===== config.mk =====
export PLATFORM = asap7
export DESIGN_NAME = imm_gen_stage
export DESIGN_NICKNAME = d
export VERILOG_FILES = /design/src/rtl/imm_gen_stage_pkg.sv /design/src/rtl/imm_gen_stage_format.sv /design/src/rtl/imm_gen_stage.sv
export SDC_FILE = /design/constraint.sdc
export NUM_CORES = 1
export LEC_CHECK = 0
export BUFFER_PORTS_ARGS = -buffer_cell BUFx2_ASAP7_75t_R
export CORE_MARGIN = 2
export CORE_UTILIZATION = 54
export CORNER = TC
export CTS_CLUSTER_DIAMETER = 10
export DETAILED_ROUTE_END_ITERATION = 6
export GPL_ROUTABILITY_DRIVEN = 0
export PLACE_DENSITY = 0.79
export SETUP_SLACK_MARGIN = 20.0
export SYNTH_ARGS = -nofsm -noshare
export SYNTH_HDL_FRONTEND = slang
export SYNTH_SLANG_ARGS = --single-unit

===== constraint.sdc =====
# times in ps, capacitances in fF
create_clock -name clk -period 515 [get_ports clk]
set_input_delay 51.5 -clock clk [delete_from_list [all_inputs] [get_ports clk]]
set_output_delay 51.5 -clock clk [all_outputs]
set_load 10 [all_outputs]

===== src/rtl/imm_gen_stage_pkg.sv =====
// imm_gen_stage_pkg
//   Shared constants and types for the immediate generator stage.
//   - IMM_CTRL_* : immediate format select encodings (IMM_OP_W_DEF bits,
//                  all mutually distinct). The base RV32/64 codes keep their
//                  established values; ZIMM and the RVC codes are new.
//   - stage_state_t : occupancy of the output/skid register pair, encoded
//                     as {out_valid, sk_valid}.
//   Optional feature macro: IMMGEN_RVC_EN (the RVC codes are always defined
//   here but are only decoded when the macro is set).
package imm_gen_stage_pkg;

    localparam int IMM_OP_W_DEF = 6;

    typedef logic [IMM_OP_W_DEF-1:0] imm_op_t;

    localparam imm_op_t IMM_CTRL_ITYPE_SHAMT = 6'h01;
    localparam imm_op_t IMM_CTRL_ITYPE       = 6'h02;
    localparam imm_op_t IMM_CTRL_STYPE       = 6'h03;
    localparam imm_op_t IMM_CTRL_BTYPE       = 6'h04;
    localparam imm_op_t IMM_CTRL_UTYPE       = 6'h05;
    localparam imm_op_t IMM_CTRL_JTYPE       = 6'h06;
    localparam imm_op_t IMM_CTRL_ZIMM        = 6'h07;
    localparam imm_op_t IMM_CTRL_CI          = 6'h08;
    localparam imm_op_t IMM_CTRL_CSS         = 6'h09;
    localparam imm_op_t IMM_CTRL_CIW         = 6'h0A;
    localparam imm_op_t IMM_CTRL_CL          = 6'h0B;
    localparam imm_op_t IMM_CTRL_CB          = 6'h0C;
    localparam imm_op_t IMM_CTRL_CJ          = 6'h0D;

    // Encoded as {out_valid, sk_valid}; 2'b01 is unreachable.
    typedef enum logic [1:0] {
        ST_EMPTY = 2'b00,
        ST_FULL1 = 2'b10,
        ST_FULL2 = 2'b11
    } stage_state_t;

endpackage


===== src/rtl/imm_gen_stage_format.sv =====
// imm_format
//   Purely combinational immediate extraction: instruction + format select
//   in, XLEN-wide extended immediate and an illegal-select flag out.
//   Ports:
//     instr [31:0]        raw instruction
//     op    [IMM_OP_W-1:0] IMM_CTRL_* format select
//     imm   [XLEN-1:0]    extended immediate (0 on an undefined select)
//     err                 1 when op is not a decoded encoding
//   Optional feature macro: IMMGEN_RVC_EN adds the compressed formats
//   (CI/CSS/CIW/CL/CB/CJ) decoded from instr[15:0].
module imm_format
    import imm_gen_stage_pkg::*;
#(
    parameter int XLEN     = 32,
    parameter int IMM_OP_W = 6
) (
    input  logic [31:0]         instr,
    input  logic [IMM_OP_W-1:0] op,
    output logic [XLEN-1:0]     imm,
    output logic                err
);

    // Opcode bits never feed an immediate in the base formats.
    logic unused_opcode_bits;
    assign unused_opcode_bits = ^instr[6:0];

    // Size casts of $signed() values sign-extend; plain casts zero-extend.
    always_comb begin
        imm = '0;
        err = 1'b0;
        case (op)
            IMM_OP_W'(IMM_CTRL_ITYPE_SHAMT):
                imm = (XLEN == 64) ? XLEN'(instr[25:20]) : XLEN'(instr[24:20]);
            IMM_OP_W'(IMM_CTRL_ITYPE):
                imm = XLEN'($signed(instr[31:20]));
            IMM_OP_W'(IMM_CTRL_STYPE):
                imm = XLEN'($signed({instr[31:25], instr[11:7]}));
            IMM_OP_W'(IMM_CTRL_BTYPE):
                imm = XLEN'($signed({instr[31], instr[7], instr[30:25], instr[11:8], 1'b0}));
            IMM_OP_W'(IMM_CTRL_UTYPE):
                imm = XLEN'($signed({instr[31:12], 12'b0}));
            IMM_OP_W'(IMM_CTRL_JTYPE):
                imm = XLEN'($signed({instr[31], instr[19:12], instr[20], instr[30:21], 1'b0}));
            IMM_OP_W'(IMM_CTRL_ZIMM):
                imm = XLEN'(instr[19:15]);
`ifdef IMMGEN_RVC_EN
            IMM_OP_W'(IMM_CTRL_CI):
                imm = XLEN'($signed({instr[12], instr[6:2]}));
            IMM_OP_W'(IMM_CTRL_CSS):
                imm = XLEN'({instr[8:7], instr[12:9], 2'b0});
            IMM_OP_W'(IMM_CTRL_CIW):
                imm = XLEN'({instr[10:7], instr[12:11], instr[5], instr[6], 2'b0});
            IMM_OP_W'(IMM_CTRL_CL):
                imm = XLEN'({instr[5], instr[12:10], instr[6], 2'b0});
            IMM_OP_W'(IMM_CTRL_CB):
                imm = XLEN'($signed({instr[12], instr[6:5], instr[2], instr[11:10],
                                     instr[4:3], 1'b0}));
            IMM_OP_W'(IMM_CTRL_CJ):
                imm = XLEN'($signed({instr[12], instr[8], instr[10:9], instr[6], instr[7],
                                     instr[2], instr[11], instr[5:3], 1'b0}));
`endif
            default: begin
                imm = '0;
                err = 1'b1;
            end
        endcase
    end

endmodule


===== src/rtl/imm_gen_stage.sv =====
// imm_gen_stage
//   Registered, flow-controlled immediate generator at the decode/execute
//   boundary. An output register plus one skid register make in_ready a
//   pure flop output, independent of out_ready.
//   Handshake: a beat moves on a port only in a cycle where valid and ready
//   are both high at the rising edge; valid never waits on ready, and an
//   offered beat is held stable by its source until it transfers.
//   Ports:
//     clk, rst (sync, active-high), flush (sync, drops all held entries)
//     in_valid/in_ready, in_instr[31:0], in_imm_op, in_pc[XLEN-1:0], in_tag
//     out_valid/out_ready, out_imm, out_target (= pc + imm, wraps),
//     out_tag, out_imm_err (select was undefined)
//   XLEN must be 32 or 64.
//   Optional feature macro: IMMGEN_RVC_EN (compressed formats, see imm_format).
module imm_gen_stage
    import imm_gen_stage_pkg::*;
#(
    parameter int XLEN     = 32,
    parameter int IMM_OP_W = 6,
    parameter int TAG_W    = 4
) (
    input  logic                clk,
    input  logic                rst,
    input  logic                flush,
    input  logic                in_valid,
    output logic                in_ready,
    input  logic [31:0]         in_instr,
    input  logic [IMM_OP_W-1:0] in_imm_op,
    input  logic [XLEN-1:0]     in_pc,
    input  logic [TAG_W-1:0]    in_tag,
    output logic                out_valid,
    input  logic                out_ready,
    output logic [XLEN-1:0]     out_imm,
    output logic [XLEN-1:0]     out_target,
    output logic [TAG_W-1:0]    out_tag,
    output logic                out_imm_err
);

    // Input-side formation; the result loads into whichever slot is free.
    logic [XLEN-1:0] fmt_imm;
    logic [XLEN-1:0] fmt_target;
    logic            fmt_err;

    imm_format #(.XLEN(XLEN), .IMM_OP_W(IMM_OP_W)) u_format (
        .instr (in_instr),
        .op    (in_imm_op),
        .imm   (fmt_imm),
        .err   (fmt_err)
    );

    assign fmt_target = in_pc + fmt_imm;

    logic                sk_valid;
    logic [XLEN-1:0]     sk_imm;
    logic [XLEN-1:0]     sk_target;
    logic [TAG_W-1:0]    sk_tag;
    logic                sk_imm_err;

    stage_state_t state;
    logic         accept;
    logic         take;

    assign state  = stage_state_t'({out_valid, sk_valid});
    assign accept = in_valid & in_ready;
    assign take   = out_valid & out_ready;

    always_ff @(posedge clk) begin
        if (rst) begin
            out_valid   <= 1'b0;
            sk_valid    <= 1'b0;
            in_ready    <= 1'b1;
            out_imm     <= '0;
            out_target  <= '0;
            out_tag     <= '0;
            out_imm_err <= 1'b0;
            sk_imm      <= '0;
            sk_target   <= '0;
            sk_tag      <= '0;
            sk_imm_err  <= 1'b0;
        end else if (flush) begin
            // Data registers keep their contents; only occupancy is dropped.
            out_valid <= 1'b0;
            sk_valid  <= 1'b0;
            in_ready  <= 1'b1;
        end else begin
            case (state)
                ST_EMPTY: begin
                    if (accept) begin
                        out_valid   <= 1'b1;
                        out_imm     <= fmt_imm;
                        out_target  <= fmt_target;
                        out_tag     <= in_tag;
                        out_imm_err <= fmt_err;
                    end
                end
                ST_FULL1: begin
                    if (accept && take) begin
                        out_imm     <= fmt_imm;
                        out_target  <= fmt_target;
                        out_tag     <= in_tag;
                        out_imm_err <= fmt_err;
                    end else if (accept) begin
                        // Output is stuck: park the new beat and close the input.
                        sk_valid   <= 1'b1;
                        in_ready   <= 1'b0;
                        sk_imm     <= fmt_imm;
                        sk_target  <= fmt_target;
                        sk_tag     <= in_tag;
                        sk_imm_err <= fmt_err;
                    end else if (take) begin
                        out_valid <= 1'b0;
                    end
                end
                ST_FULL2: begin
                    // in_ready is low here, so no accept can coincide.
                    if (take) begin
                        sk_valid    <= 1'b0;
                        in_ready    <= 1'b1;
                        out_imm     <= sk_imm;
                        out_target  <= sk_target;
                        out_tag     <= sk_tag;
                        out_imm_err <= sk_imm_err;
                    end
                end
                default: begin
                    // Skid-without-output cannot be reached; recover to empty.
                    out_valid <= 1'b0;
                    sk_valid  <= 1'b0;
                    in_ready  <= 1'b1;
                end
            endcase
        end
    end

endmodule


; ---- Word-level counts from Yosys, hierarchy flattened
; Cells that the tools add are included.
[classes]
bitwise = 6
addsub = 1
muxes = 29
reduce_logical = 9
n_eq_ne = 16
[ops]
columns = op, count
row1 = $pmux W32 S7, 1
row2 = $mux W32, 6
row3 = $pmux W32 S3, 2
row4 = $add A32 B32 Y32, 1
row5 = $eq A6 B3 Y1 const B, 4
row6 = $ne A2 B2 Y1 const B, 7
row7 = $eq A6 B2 Y1 const B, 2
row8 = $mux W1, 12
row9 = $mux W4, 3
row10 = $pmux W1 S3, 4
row11 = $pmux W4 S3, 1
row12 = $reduce_and A5 Y1, 2
row13 = $reduce_and A4 Y1, 2
row14 = $reduce_or A7 Y1, 1
row15 = $eq A6 B1 Y1 const B, 1
row16 = $eq A2 B2 Y1 const B, 2
row17 = $not A1 Y1, 4
row18 = $reduce_bool A3 Y1, 1
row19 = $and A1 B1 Y1, 2
row20 = $logic_not A2 Y1, 1
row21 = $reduce_or A2 Y1, 1
row22 = $logic_and A1 B1 Y1, 1
[totals]
input_bits = 79
regBits = 141
out_inout_bits = 71

; ---- Logic depth before layout (Yosys ltp)
; Gate-level depths: netlist of run 1.
[logic_depth]
word_depth = 5
mapped_depth = 16
depth_no_buf = 14

; ---- Hierarchy
; From an unflattened synthesis of run 1, not the netlist that was laid out.
[unflattened]
hier_cells = 996
hier_area_um2 = 130.010
[by_module_without_submodules]
columns = mod, area_per_inst_um2, instances, cells_per_inst
row1 = imm_gen_stage, 122.982, 1, 930
row2 = imm_format, 7.028, 1, 66

; ---- Worst setup path before layout of run 1
; No wires, ideal clock.
[synth_timing]
path_type = in2reg
start = in in_imm_op[5]
end = reg out_target[24]
setup_slack_ps = -12.9
setup_ps = 20.1
n_path_buf = 3
t_required_ps = 494.9
path_stages = 16
arrival_ps = 507.8
cell_sequence = NOR3x2 BUFx3 BUFx2 OA211x2 OR3x1 BUFx2 FAx1 INVx1 OR4x1 AND4x1 OA21x2 AO221x1 AND4x1 OR3x1 XOR2x2 OA211x2
[synth_via]
elab_chain_len = 5
elab_cells_between_ends = 12
cone_classes = add/sub (1) / eq/ne (7) / mux (4)
[synth_lines]
columns = element, line
row1 = from (decl), imm_gen_stage.sv:28  ; input logic [IMM_OP_W-1:0] in_imm_op,
row2 = "$eq A6 B3 Y1, or another cell as far along", imm_gen_stage_format.sv:31  ; case (op)
row3 = $pmux W32 S7 (*), imm_gen_stage_format.sv:31
row4 = net fmt_imm[1], imm_gen_stage.sv:40  ; logic [XLEN-1:0] fmt_imm;
row5 = $add A32 B32 Y32 (*), imm_gen_stage.sv:51  ; assign fmt_target = in_pc + fmt_imm;
row6 = "$mux W32, on equally long branches", "imm_gen_stage.sv:97, imm_gen_stage.sv:88"
row7 = $pmux W32 S3 (*), imm_gen_stage.sv:86  ; case (state)
row8 = to (signal assigned), imm_gen_stage.sv:91  ; out_target <= fmt_target;
row9 = to (signal assigned), imm_gen_stage.sv:99  ; out_target <= fmt_target;
row10 = to (signal assigned), imm_gen_stage.sv:120  ; out_target <= sk_target;
row11 = to (decl), imm_gen_stage.sv:34  ; output logic [XLEN-1:0] out_target,
; The timed path passes the listed nets; every way through them passes the cells marked *. The select of a mux whose other input is x is not followed.
; A chain may end at the register's enable or synchronous reset.

; ---- Worst setup path after layout of run 1
[layout_timing]
start = in in_imm_op[4]
end = reg sk_target[30]
[layout_via]
elab_chain_len = 3
elab_cells_between_ends = 9
cone_classes = add/sub (1) / eq/ne (7) / mux (1)
[layout_lines]
columns = element, line
row1 = "$eq A6 B3 Y1, or another cell as far along", imm_gen_stage_format.sv:31
row2 = $pmux W32 S7 (*), imm_gen_stage_format.sv:31
row3 = $add A32 B32 Y32 (*), imm_gen_stage.sv:51
row4 = to (signal assigned), imm_gen_stage.sv:107  ; sk_target <= fmt_target;
row5 = to (decl), imm_gen_stage.sv:55  ; logic [XLEN-1:0] sk_target;
; Every way passes the cells marked *; elsewhere a longest branch is shown, timed or not.

==> results.txt, run 1 <==
The measured slew at the worst slew-check pin came out at 252 ps. Cell internal power was estimated by the tool at 618 uW. The number of global-route vias before repair came out at 10.8k. The worst hold slack is ~9.6 ps.

The final critical path takes up between 80% and 90% of the cycle. The data required time of the critical path is 580 ps. In the routed design, unresolved DRC markers number 0. The normalized max-slew margin is a little over a fifth. The total number of nets in the final design is 1,448. The count of H-tree levels built during CTS is 4. The post-synthesis to final-layout area growth is 11.6%. Based on the critical path, the design can be clocked at up to approximately 2300 MHz. The floorplan core area came out at around 280 sq um. In this run, the clock network consumes between 30 and 40% of the power. The average cell area after synthesis came out at 0.123 sq um. Leaving out fill and tap cells, the most frequent cells in the layout are BUFx2_ASAP7_75t_R, DFFHQNx1_ASAP7_75t_R, OA211x2_ASAP7_75t_R. The total routing resource utilization after global routing is 10.3%. The clock sink count is roughly 140. The minimum period implied by the final worst setup slack came out at ~440 ps. For this run, the number of Yosys warnings is 1. The wire length of the first global-routing pass is 5810 microns.

Setup repair after global routing left no endpoint under its margin. Once layout is complete, the cells apart from fillers number 1,503. The flow ran to the end, and the final reports show no timing, DRC or antenna violations. The chip width came out at 20.9 microns.

Pin placement for this block handled 150 I/O pins. The buffer levels on the longest clock path came out at 2. The y dimension of the die came out at 20.9 microns.

The DRC marker count from the first detailed-route iteration came out at 399. The total count of hold-check failures in the final report was 0. Sorting the synthesized cells by area gives the leading types as DFFHQNx1_ASAP7_75t_R, OA211x2_ASAP7_75t_R, NAND2x1_ASAP7_75t_R.

Clock latency on the worst-skew pair, taken at its later pin, is 85 ps. The routed length on M3 came out at 1770 microns. The filler cells instantiated in the layout total between 1k and 1.5k. The flip-flop and latch count after synthesis is 141.

In this run the worst path has a maximum fanout of 24. The number of instances resized during post-cts repair is 0. The largest total area in the synthesized netlist belongs to DFFHQNx1_ASAP7_75t_R. The max-capacitance violation count came out at 0.

The library cell used most frequently in the layout, excluding fill and tap cells, is BUFx2_ASAP7_75t_R. The first detailed-routing pass took 4 iterations. Across all layers, the routed design uses 12.4k vias. The clock slew at the register clock pins of the worst setup and hold paths came out at 15 ps.

Net switching is 31.4% of the power. TritonCTS built the clock tree. The largest clock skew in the final design came out at roughly 5.4 ps. Of the total power, registers draw 38.9%. The post-synthesis net count came out at 1,330.

The via count normalized by instance count is 8.27. Sequential cells were found to cover 26.7% of the synthesized design area. The netlist uses 42 different library cells. The slowest stage of the critical path is the AND4x1_ASAP7_75t_R cell.

Data on the critical path arrives at its endpoint at 502 ps. The worst setup path is launched from an input port. The share of final-layout standard cells stronger than drive strength 1 came out at 43.4%. STA classifies the critical path endpoint as a flop. The signal on the critical path passes through BUFx2, NOR3x2, BUFx6f, AND4x1, BUFx3, AND2x2, OR2x2, XOR2x2, AND4x1, OA211x2, OR3x1, AO21x1, XOR2x2, AO22x1. Once detail routing completed, the nets flagged for antenna violations numbered 0. The overall overflow remaining after global route came out at 0. The final routed wirelength across all metal layers came out at 3820 microns. The worst setup path is of the input port to flop kind. The power per standard cell area came out at 5250 mW/mm^2.

The switching component of the power is 283 uW. The fraction of power consumed by combinational cells came out at 23.6%. The full die area came out at 436 sq um. The final count of pins violating max slew came to 0.

The floorplan row count came out at 61. The wire length per cell after detailed routing is around 2.5 microns. The number of cells produced by synthesis came out at approximately 1.3k.

IR analysis of the VDD net gives a maximum drop of 2.40 mV. Entering global routing, the biggest net connects between 100 and 150 pins. The wire-length estimate of the detail-placed layout is 2960 microns. The amount of wire on M4 after detailed routing is 495 microns. The setup-violating endpoint count in the final report is 0.

The TritonCTS buffer count came out at 17. The initial standard-cell utilization of the core is 55.6%. The antenna diode count is 0. After detailed routing, the wire length on M2 is 1450 microns. The min-delay analysis places its worst path in the category input port to flop.

The total power is roughly 900 uW. The number of placed instances, taps included came out at between 1k and 1.5k. The tree is rooted in a BUFx4_ASAP7_75t_R. The leakage power total is 0.162 uW. The area fraction of the dominant cell type after synthesis is 26.7%.

The netlist area before placement came out at 154 sq um. The delay of the slowest cell on the worst path is around 63 ps. During placement, the flow inserted port buffers numbering 142.
## area by class of cell
type / instances / area [sq um] / area share [%]
tap: 122 / 3.56 / 2.07
clock inverter: 11 / 1.75 / 1.02
timing repair buffer: 191 / 15.0 / 8.71
clock buffer: 21 / 4.43 / 2.58
multi-input combinational: 896 / 101 / 58.6
sequential: 141 / 41.1 / 23.9
inverter: 121 / 5.32 / 3.10
## cell usage after synthesis, drive strengths merged
| master | number |
|---|---|
| AND4 | 27 |
| AO211 | 2 |
| MAJ | 34 |
| OR3 | 49 |
| OR5 | 2 |
| XOR2 | 19 |
| DFFHQN | 141 |
| AO221 | 20 |
| OAI22 | 1 |
| AOI211 | 43 |
| NOR3 | 7 |
| OR4 | 20 |
| OAI21 | 16 |
| AO22 | 15 |
| OA33 | 2 |
| AND3 | 47 |
| XNOR2 | 39 |
| NOR2 | 35 |
| AOI21 | 14 |
| NAND3 | 2 |
| OA31 | 12 |
| BUF | 92 |
| FA | 1 |
| OR2 | 27 |
| INV | 121 |
| AO31 | 7 |
| OA22 | 2 |
| AOI22 | 2 |
| AND2 | 61 |
| NAND2 | 134 |
| OA21 | 32 |
| AND5 | 8 |
| AO32 | 8 |
| AO21 | 72 |
| OA211 | 135 |
| AOI221 | 1 |
## registers in the layout, indices dropped and copies added (netlist names)
register     flops
out_imm         32
out_target      32
sk_imm          32
sk_target       32
out_tag          4
sk_tag           4
in_ready         1
out_imm_err      1
out_valid        1
sk_imm_err       1
sk_valid         1
## per-layer routing
metal / vias up / global-route usage [%] / part of all wire [%]
M7: - / 0 / 0
M6: 0 / 0 / 0
M5: 0 / 2.26 / 2.8
M4: 89 / 3.57 / 13
M3: 929 / 19.7 / 46
M2: 6698 / 24.8 / 38
M1: 4707 / - / -
## worst max-delay path: cells and delay by family
family,cells,cell delay (ps)
buf+inv,3,91
simple gates,6,193
xor+xnor,2,74
compound gates,3,85
## cells by family after synthesis
family,synth area share [%]
and+or+nand+nor,25.0
AOI/OAI and AO/OA,31.3
buffers and inverters,7.88
DFF,26.7
xor gates and xnor gates,6.07
adders and majority gates,3.03
## metrics by stage
step,worst slack [ps],setup TNS [ps],util (%),area [sq um]
finish,78.7,0,62.1,172
detailed placement,-0.0259,-0.0259,59.7,165
CTS,89.6,0,62.1,172
floorplan,12.4,0,-,154
global route,76.1,0,62.1,172
global placement,3.44,0,59.7,165
## final timing paths
| path | from | end | slack (ps) | cells past startpoint |
|---|---|---|---|---|
| setup / recovery | in_imm_op[4] | sk_target[30] | 79 | 14 |
| hold / removal | in_valid | sk_valid | 10 | 3 |
| setup reg to reg | sk_valid | out_target[7] | 123 | 6 |
| hold reg to reg | out_imm[20] | out_imm[20] | 58 | 1 |
## repair_timing
action                                 CTS  global route
hold buffers                             6             0
setup buffers                            0             0
endpoints found under the hold margin    6             0
## power by group through the flow
| stage | combinational (uW) | sequential (uW) | clock [uW] |
|---|---|---|---|
| 2_1_floorplan | 166 | 360 | 0 |
| 3_3_place_gp | 210 | 361 | 0 |
| 3_5_place_dp | 211 | 361 | 0 |
| 4_1_cts | 213 | 351 | 339 |
| 5_1_grt | 221 | 351 | 350 |
| 6_report | 213 | 351 | 338 |
Note: power is estimated with default switching activity, not from simulation.
==> run 2, diff against run 1 <==
==> constraint.sdc (replaced) <==
# times in ps, capacitances in fF
create_clock -name clk -period 360 [get_ports clk]
set_input_delay 36 -clock clk [delete_from_list [all_inputs] [get_ports clk]]
set_output_delay 36 -clock clk [all_outputs]
set_load 10 [all_outputs]
==> run 2 against run 1 <==
Against the previous run:
- the run now ends with negative setup slack unresolved
- clock power is 52% higher
- first-iteration DRC count is 1.3% higher
- combinational power is 68% higher
- register-to-register slack worse by 92 ps
- core utilization is 8.5 points higher
- wire length is 12% higher
- largest cell class unchanged
==> results.txt, run 2 (synthesis gave the netlist of run 1 again) <==
The run finished, with violations left. The final reports fail on negative setup slack. The normalized max-slew margin came out at 39.0%. Among all stages on the critical path, the largest delay is contributed by AO221x1_ASAP7_75t_R. The post-synthesis to final-layout area growth is 27.0%. The worst hold path begins at in_pc[31]. The largest clock skew in the final design is around 5.7 ps. Among the stages of the critical path, the cell type that occurs most often is OR3x1_ASAP7_75t_R. The number of global-route vias before repair came out at 11.9k. The clock slew at the register clock pins of the worst setup and hold paths came out at 16 ps. STA classifies the critical path endpoint as a flop. The hold path depth came out at 4. The peak supply drop is 3.13 mV. The share of final-layout standard cells stronger than drive strength 1 came out at 52.8%.

The overall overflow remaining after global route is 0. The post-place instance area is around 180 sq um. For this run, the slowest stage of the critical path takes 42 ps. The area of combinational cells with multiple inputs came out at just over 100 sq um. The worst setup path is launched from an input port. Clock tree synthesis selected as its root buffer the cell BUFx4_ASAP7_75t_R.

Once layout is done, the placed cells without fillers occupy 195 sq um. The cell-internal power came out at 946 uW. The TritonCTS buffer count is 17. Of the total power, registers draw 36.5%. The minimum setup slack among reg-to-reg paths is 31 ps. The signal on the critical path passes through BUFx12f, INVx4, AND3x4, OA211x2, OR3x1, FAx1, INVx1, OR4x1, AND4x1, OA21x2, AO221x1, AND4x1, OR3x1, OA211x2, OR3x1. For this configuration, the core starts out at a cell density of 55.6%. Global routing used 11.5% of the available tracks across all layers. The clock latency reported for the late side of the worst-skew pair is 87 ps. In this run the worst hold path is classified as input port to flop.

The startpoint of the most critical register-to-register path is in_ready. Broken down by cell family, the worst path's largest delay share belongs to simple AND/OR/NAND/NOR gates. The pin count of the biggest net entering global routing is just under 100.

The final count of pins violating max slew came out at 0. The number of buffer cells added on primary ports came out at 142. Setup repair after global routing could not meet its margin everywhere. The footprint of the flip-flops and latches is just over 40 sq um. The kind of critical path is input port to flop. The post-route DRC violation count came out at 0. The count of H-tree levels built during CTS is 4. The worst-case reg-to-reg path depth came out at 7.

The library cell used most frequently in the layout, excluding fill and tap cells, is BUFx3_ASAP7_75t_R. The M2 layer wirelength in the final routing came out at 1520 microns. Summed over all nets, the switching power comes to 425 uW. The final-layout setup total negative slack came out at -446 ps. The final HPWL from detailed placement is 3300 microns.

The combined buffer and inverter count along the critical path is 3. The fraction of power consumed by combinational cells came out at 26.1%. The y dimension of the die came out at 20.9 microns. The CTS tree is done.

At the end of the flow, the number of nets in the layout was 1,655. Summed over all cells, the static leakage comes to 0.204 uW. The amount of wire on M4 after detailed routing came out at 535 microns.

The antenna diode count came out at 0. The wire length of the first global-routing pass is approximately 6500 microns. Static timing analysis puts the maximum clock frequency at 2570 MHz. The floorplan step set the die width to 20.9 microns.

The DRC marker count from the first detailed-route iteration came out at 404. The largest fanout on the critical path came out at 6. Clock tree synthesis found a total of 141 sinks. The worst hold slack is ~8.3 ps. The pre-antenna-repair detailed-routing pass consisted of 7 iterations. The final setup slack of the worst path came out at -29.7 ps.

The total power is roughly 1400 uW. The number of fillers in the final layout is 1,339. Across all layers, the routed design uses about 14k vias. The via count normalized by instance count came out at 7.96. The floorplan core area came out at 277 sq um. The measured slew at the worst slew-check pin came out at ~200 ps.

The clock power share came out at 37.4%. Counting along the longest clock path gives a buffer depth of 2. The endpoint identified for the worst register-to-register timing path is sk_target[23]. Data arrives at the worst endpoint at 462 ps. The I/O pin total is 150. The routed length on M3 is 2090 microns.

The total count of hold-check failures in the final report was 0. The share of the cycle needed by the critical path after routing came out at 108%. Dividing the detail-routed wire length by the instance count gives 2.50 microns. The final routed wirelength across all metal layers came out at 4280 microns.

The power per standard cell area is 7020 mW/mm^2. The minimum period implied by the final worst setup slack came out at 390 ps. Once layout is complete, the cells apart from fillers number 1,710. The net switching fraction of the power came out at 31.0%. The count of nets left with antenna violations once routing finished came out at 0. Leaving out fill and tap cells, the most frequent cells in the layout are BUFx3_ASAP7_75t_R, BUFx2_ASAP7_75t_R, DFFHQNx1_ASAP7_75t_R.

The floorplan has between 60 and 70 rows. The max-capacitance violation count came out at 0. The data required time of the critical path came out at 433 ps. The full die area is about 440 sq um. The end point of the worst hold path is out_target[31]. The number of placed instances, taps included is 1,641.

The setup-violating endpoint count in the final report is 31.
run 2: changes by cell type in the layout (fill, tap and decap cells not counted), moves of 7 or more:
cell / previous run / this run
AND2x4_ASAP7_75t_R: 0 / 7
AND2x2_ASAP7_75t_R: 61 / 54
BUFx3_ASAP7_75t_R: 36 / 201
BUFx6f_ASAP7_75t_R: 7 / 38
run 2: worst max path at each step:
stage | startpoint | depth (start not counted) | end
after floorplan | in_imm_op[3] | 16 | out_target[24]
after global placement | in_imm_op[2] | 15 | out_target[24]
after detailed placement | in_imm_op[2] | 15 | out_target[24]
after CTS | in_imm_op[5] | 15 | sk_target[24]
after global routing | in_imm_op[3] | 16 | out_target[16]
final | in_imm_op[2] | 15 | sk_target[24]
run 2: worst min-delay path, delay by kind of cell:
family	cells	cell delay [ps]
XOR/XNOR	2	35
AO/OA/AOI/OAI	1	20
buffers and inverters	1	15
run 2: what timing repair did:
item	4_1_cts	5_1_grt
cloned	2	0
setup buffers	12	10
pin swaps	58	76
endpoints found under the setup margin	49	46
hold buffers	10	3
resized for setup	54	31
hold endpoints to repair	11	3
run 2: through the flow:
step / setup slack, ps / utilization, %
2_1_floorplan: -125 / -
3_3_place_gp: -120 / 65.9
3_5_place_dp: -127 / 65.9
4_1_cts: -23.2 / 69.7
5_1_grt: -32.2 / 70.6
6_report: -29.7 / 70.6
run 2: final cells by class:
| class | count | area share [%] |
|---|---|---|
| Clock buffer | 23 | 2.50 |
| Clock inverter | 9 | 0.925 |
| Inverter | 121 | 2.78 |
| Multi-Input combinational cell | 897 | 52.4 |
| Sequential cell | 141 | 21.0 |
| Tap cell | 122 | 1.82 |
| Timing Repair Buffer | 397 | 18.5 |
run 2: power by group through the flow:
| stage | clock (uW) | combinational (uW) | sequential, uW |
|---|---|---|---|
| 2_1_floorplan | 0 | 239 | 515 |
| 3_3_place_gp | 0 | 336 | 516 |
| 3_5_place_dp | 0 | 338 | 516 |
| 4_1_cts | 513 | 349 | 501 |
| 5_1_grt | 528 | 369 | 501 |
| 6_report | 513 | 358 | 501 |
run 2: metal layers:
metal	up-vias	share of wire, %	track usage (%)
M7	-	0	0
M2	7321	35	26.3
M6	2	0	0
M1	5123	-	-
M4	119	13	3.26
M5	4	3.1	2.65
M3	1040	49	23.5
==> run 3, diff against run 2 <==
--- a/config.mk
+++ b/config.mk
@@ -14,6 +14,7 @@
 export GPL_ROUTABILITY_DRIVEN = 0
 export PLACE_DENSITY = 0.79
 export SETUP_SLACK_MARGIN = 20.0
+export SKIP_LAST_GASP = 1
 export SYNTH_ARGS = -nofsm -noshare
 export SYNTH_HDL_FRONTEND = slang
 export SYNTH_SLANG_ARGS = --single-unit
==> run 3 against run 2 <==
Against the previous run:
- the run still ends with negative setup slack unresolved
- maximum frequency is essentially flat
- largest cell class unchanged
- wire length fell by 0.12%
- via count decreased by 0.48%
- register-to-register slack barely moved
- critical path type unchanged
- worst hold slack got worse by 0.065 ps
- critical path depth unchanged
- largest power group unchanged
- final cell count stayed put
==> results.txt, run 3 (synthesis gave the netlist of run 1 again) <==
The delay of the slowest cell on the worst path came out at 42 ps. Traced cell by cell, the critical path runs through BUFx12f, INVx4, AND3x4, OA211x2, OR3x1, FAx1, INVx1, OR4x1, AND4x1, OA21x2, AO221x1, AND4x1, OR3x1, OA211x2, OR3x1. The total power came out at 1370 uW.

Summed over all nets, the switching power comes to around 420 uW. The count of TritonRoute iterations in the first routing pass is 5. Based on the critical path, the design can be clocked at up to 2570 MHz. The overall overflow remaining after global route came out at 0. The total routing resource utilization after global routing is around 11%. The net switching fraction of the power is 31.0%.

Setup repair after global routing could not meet its margin everywhere. The kind of cell adding the most delay to the critical path is simple AND/OR/NAND/NOR gates. The power per standard cell area is 7020 mW/mm^2.

The number of placed instances, taps included is between 1.5k and 2k. The post-synthesis to final-layout area growth is 27.0%. The endpoint arrival time on the critical path came out at 462 ps. The TritonCTS buffer count came out at 17. The kind of launch point of the worst setup path is an input port. The vias after detailed routing came out at 13.5k. The y dimension of the die came out at ~21 microns.

Detailed placement finished with a half-perimeter wire length of around 3300 microns. In the final timing run, aggregate negative setup slack is -444 ps. Counting cells, the worst reg-to-reg path comes to 7. The initial standard-cell utilization of the core is 55.6%.

The normalized max-slew margin came out at about 40%. The chip width is 20.9 microns. The via count normalized by instance count is 7.92. The post-route DRC violation count is 0.

The largest clock skew in the final design came out at approximately 5.7 ps. Of the total power, combinational logic draws 26.1%. The critical path in this run is classified as input port to flop. The clock sink count came out at about 140. The first global-routing pass estimated 6450 microns of wire. Dividing the detail-routed wire length by the instance count gives around 2.5 microns. In this run the number of cells on the critical path is 15. The max-capacitance violation count came out at 0.

The floorplan row count came out at 61. The share of the cycle needed by the critical path after routing came out at 108%. The setup-violating endpoint count in the final report came out at 31. The cell area after layout is 195 sq um. Of all nets on the critical path, the largest fanout is 6.

The floorplan core area is around 280 sq um. The post-place instance area came out at 182 sq um. In this run the worst setup path terminates at sk_target[24].

The number of fillers in the final layout came out at roughly 1.3k. After detailed routing, the total wire length is between 4000 and 5000 microns. The minimum setup slack among reg-to-reg paths came out at roughly 32 ps. The DRC marker count from the first detailed-route iteration is 419. The leakage power total came out at 0.204 uW. For the pin with the worst max-slew slack, the measured transition is 196 ps.

The clock slew at the register clock pins of the worst setup and hold paths is 16 ps. The internal power of the cells totals 946 uW. By instance count, the cell type seen most on the critical path is OR3x1_ASAP7_75t_R. The total number of nets in the final design is approximately 1.7k. The critical path starts at in_imm_op[2]. During I/O placement, the number of pins put on the boundary was 150. The endpoint type of the worst setup path is a flop. Once layout is complete, the cells apart from fillers number about 1.7k.

The count of H-tree levels built during CTS came out at 4. The total count of hold-check failures in the final report came out at 0. The flow ran to the end, but the final reports show violations. Entering global routing, the biggest net connects 99 pins. The CTS tree is done. In this run the clock root is driven by a BUFx4_ASAP7_75t_R. The largest individual stage delay along the critical path comes from the cell AO221x1_ASAP7_75t_R. The sequential power share came out at roughly 37%.

The worst register-to-register path begins at in_ready. The endpoint of the worst-slack reg-to-reg timing path is sk_target[23]. Data on the critical path is required at its endpoint by 433 ps. Buffers placed on the I/O ports in this run total between 100 and 150. The class of the tightest hold or removal check is input port to flop. In this run, the clock network consumes between 30% and 40% of the power. The final reports fail on negative setup slack. The full die area is 436 sq um. In this run the deepest clock path goes through 2 buffers. After layout, the minimum clock period comes to 390 ps. The number of global-route vias before repair came out at between 10k and 15k. The library cells used most frequently in the layout, excluding fill and tap cells, are BUFx3_ASAP7_75t_R, BUFx2_ASAP7_75t_R, DFFHQNx1_ASAP7_75t_R. The final antenna-violating net count came out at 0. The final setup slack of the worst path is -29.6 ps.

The final core utilization is a little over two thirds. The peak supply drop is approximately 3.1 mV. Together, buffers and inverters on the worst path number 3. Of the cells placed in the final design, the portion with a size suffix greater than 1 is 52.8%. The repair_antennas step left the layout with diodes totalling 0.

The leading cell type in the layout, fill and taps excluded is BUFx3_ASAP7_75t_R. The final count of pins violating max slew came out at 0. The clock latency reported for the late side of the worst-skew pair is 87 ps.
==> run 3: cell counts in the layout (fill, tap and decap cells not counted) <==
Identical to the previous run, type by type.
==> run 3: what timing repair did <==
action                     4_1_cts  5_1_grt
setup endpoints to repair       49       46
hold endpoints to repair        11        3
cloned                           2        0
gates resized for setup         54       31
pin swaps                       58       76
hold buffers                    10        3
setup buffers                   12       10
==> run 3: layout make-up <==
class / count / area [sq um] / area share [%]
sequential: 141 / 41.1 / 21.0
clock buffer: 23 / 4.88 / 2.50
timing repair buffer: 397 / 36.2 / 18.5
inverter: 121 / 5.42 / 2.78
clock inverter: 9 / 1.81 / 0.925
multi-input combinational: 897 / 102 / 52.4
tap: 122 / 3.56 / 1.82
==> run 3: stage by stage <==
stage | setup slack (ps) | hold slack, ps
floorplan | -125 | 47.9
detailed placement | -127 | 57.8
CTS | -23.2 | 0.683
finish | -29.6 | 8.19
global route | -32.2 | 6.43
global placement | -120 | 58.0
==> run 3: worst min-delay path by stage <==
stage	end	cells after the start	slack [ps]	from
detailed placement	out_imm[18]	1	58	out_imm[18]
floorplan	in_ready	2	48	flush
finish	out_target[31]	4	8	in_pc[31]
CTS	sk_tag[3]	3	0.7	in_tag[3]
global route	out_target[8]	3	6	rst
global placement	sk_imm_err	1	58	sk_imm_err
==> run 3: power by group through the flow <==
stage	combinational, uW	clock (uW)	sequential [uW]
finish	358	513	501
global route	369	528	501
CTS	349	513	501
detailed placement	338	0	516
global placement	336	0	516
floorplan	239	0	515
==> run 3: per-layer routing <==
metal	wire [microns]	vias up	GRT usage [%]
M7	0	-	0
M6	0	0	0
M5	128	2	2.65
M4	527	108	3.26
M3	2100	1019	23.5
M2	1520	7292	26.3
M1	-	5123	-
==> run 3: worst register-to-register path, delay by kind of cell, from the launching register on <==
kind / cells / stage delay [ps]
flip-flops: 1 / 56
AND/OR/NAND/NOR: 4 / 174
buffers and inverters: 3 / 90
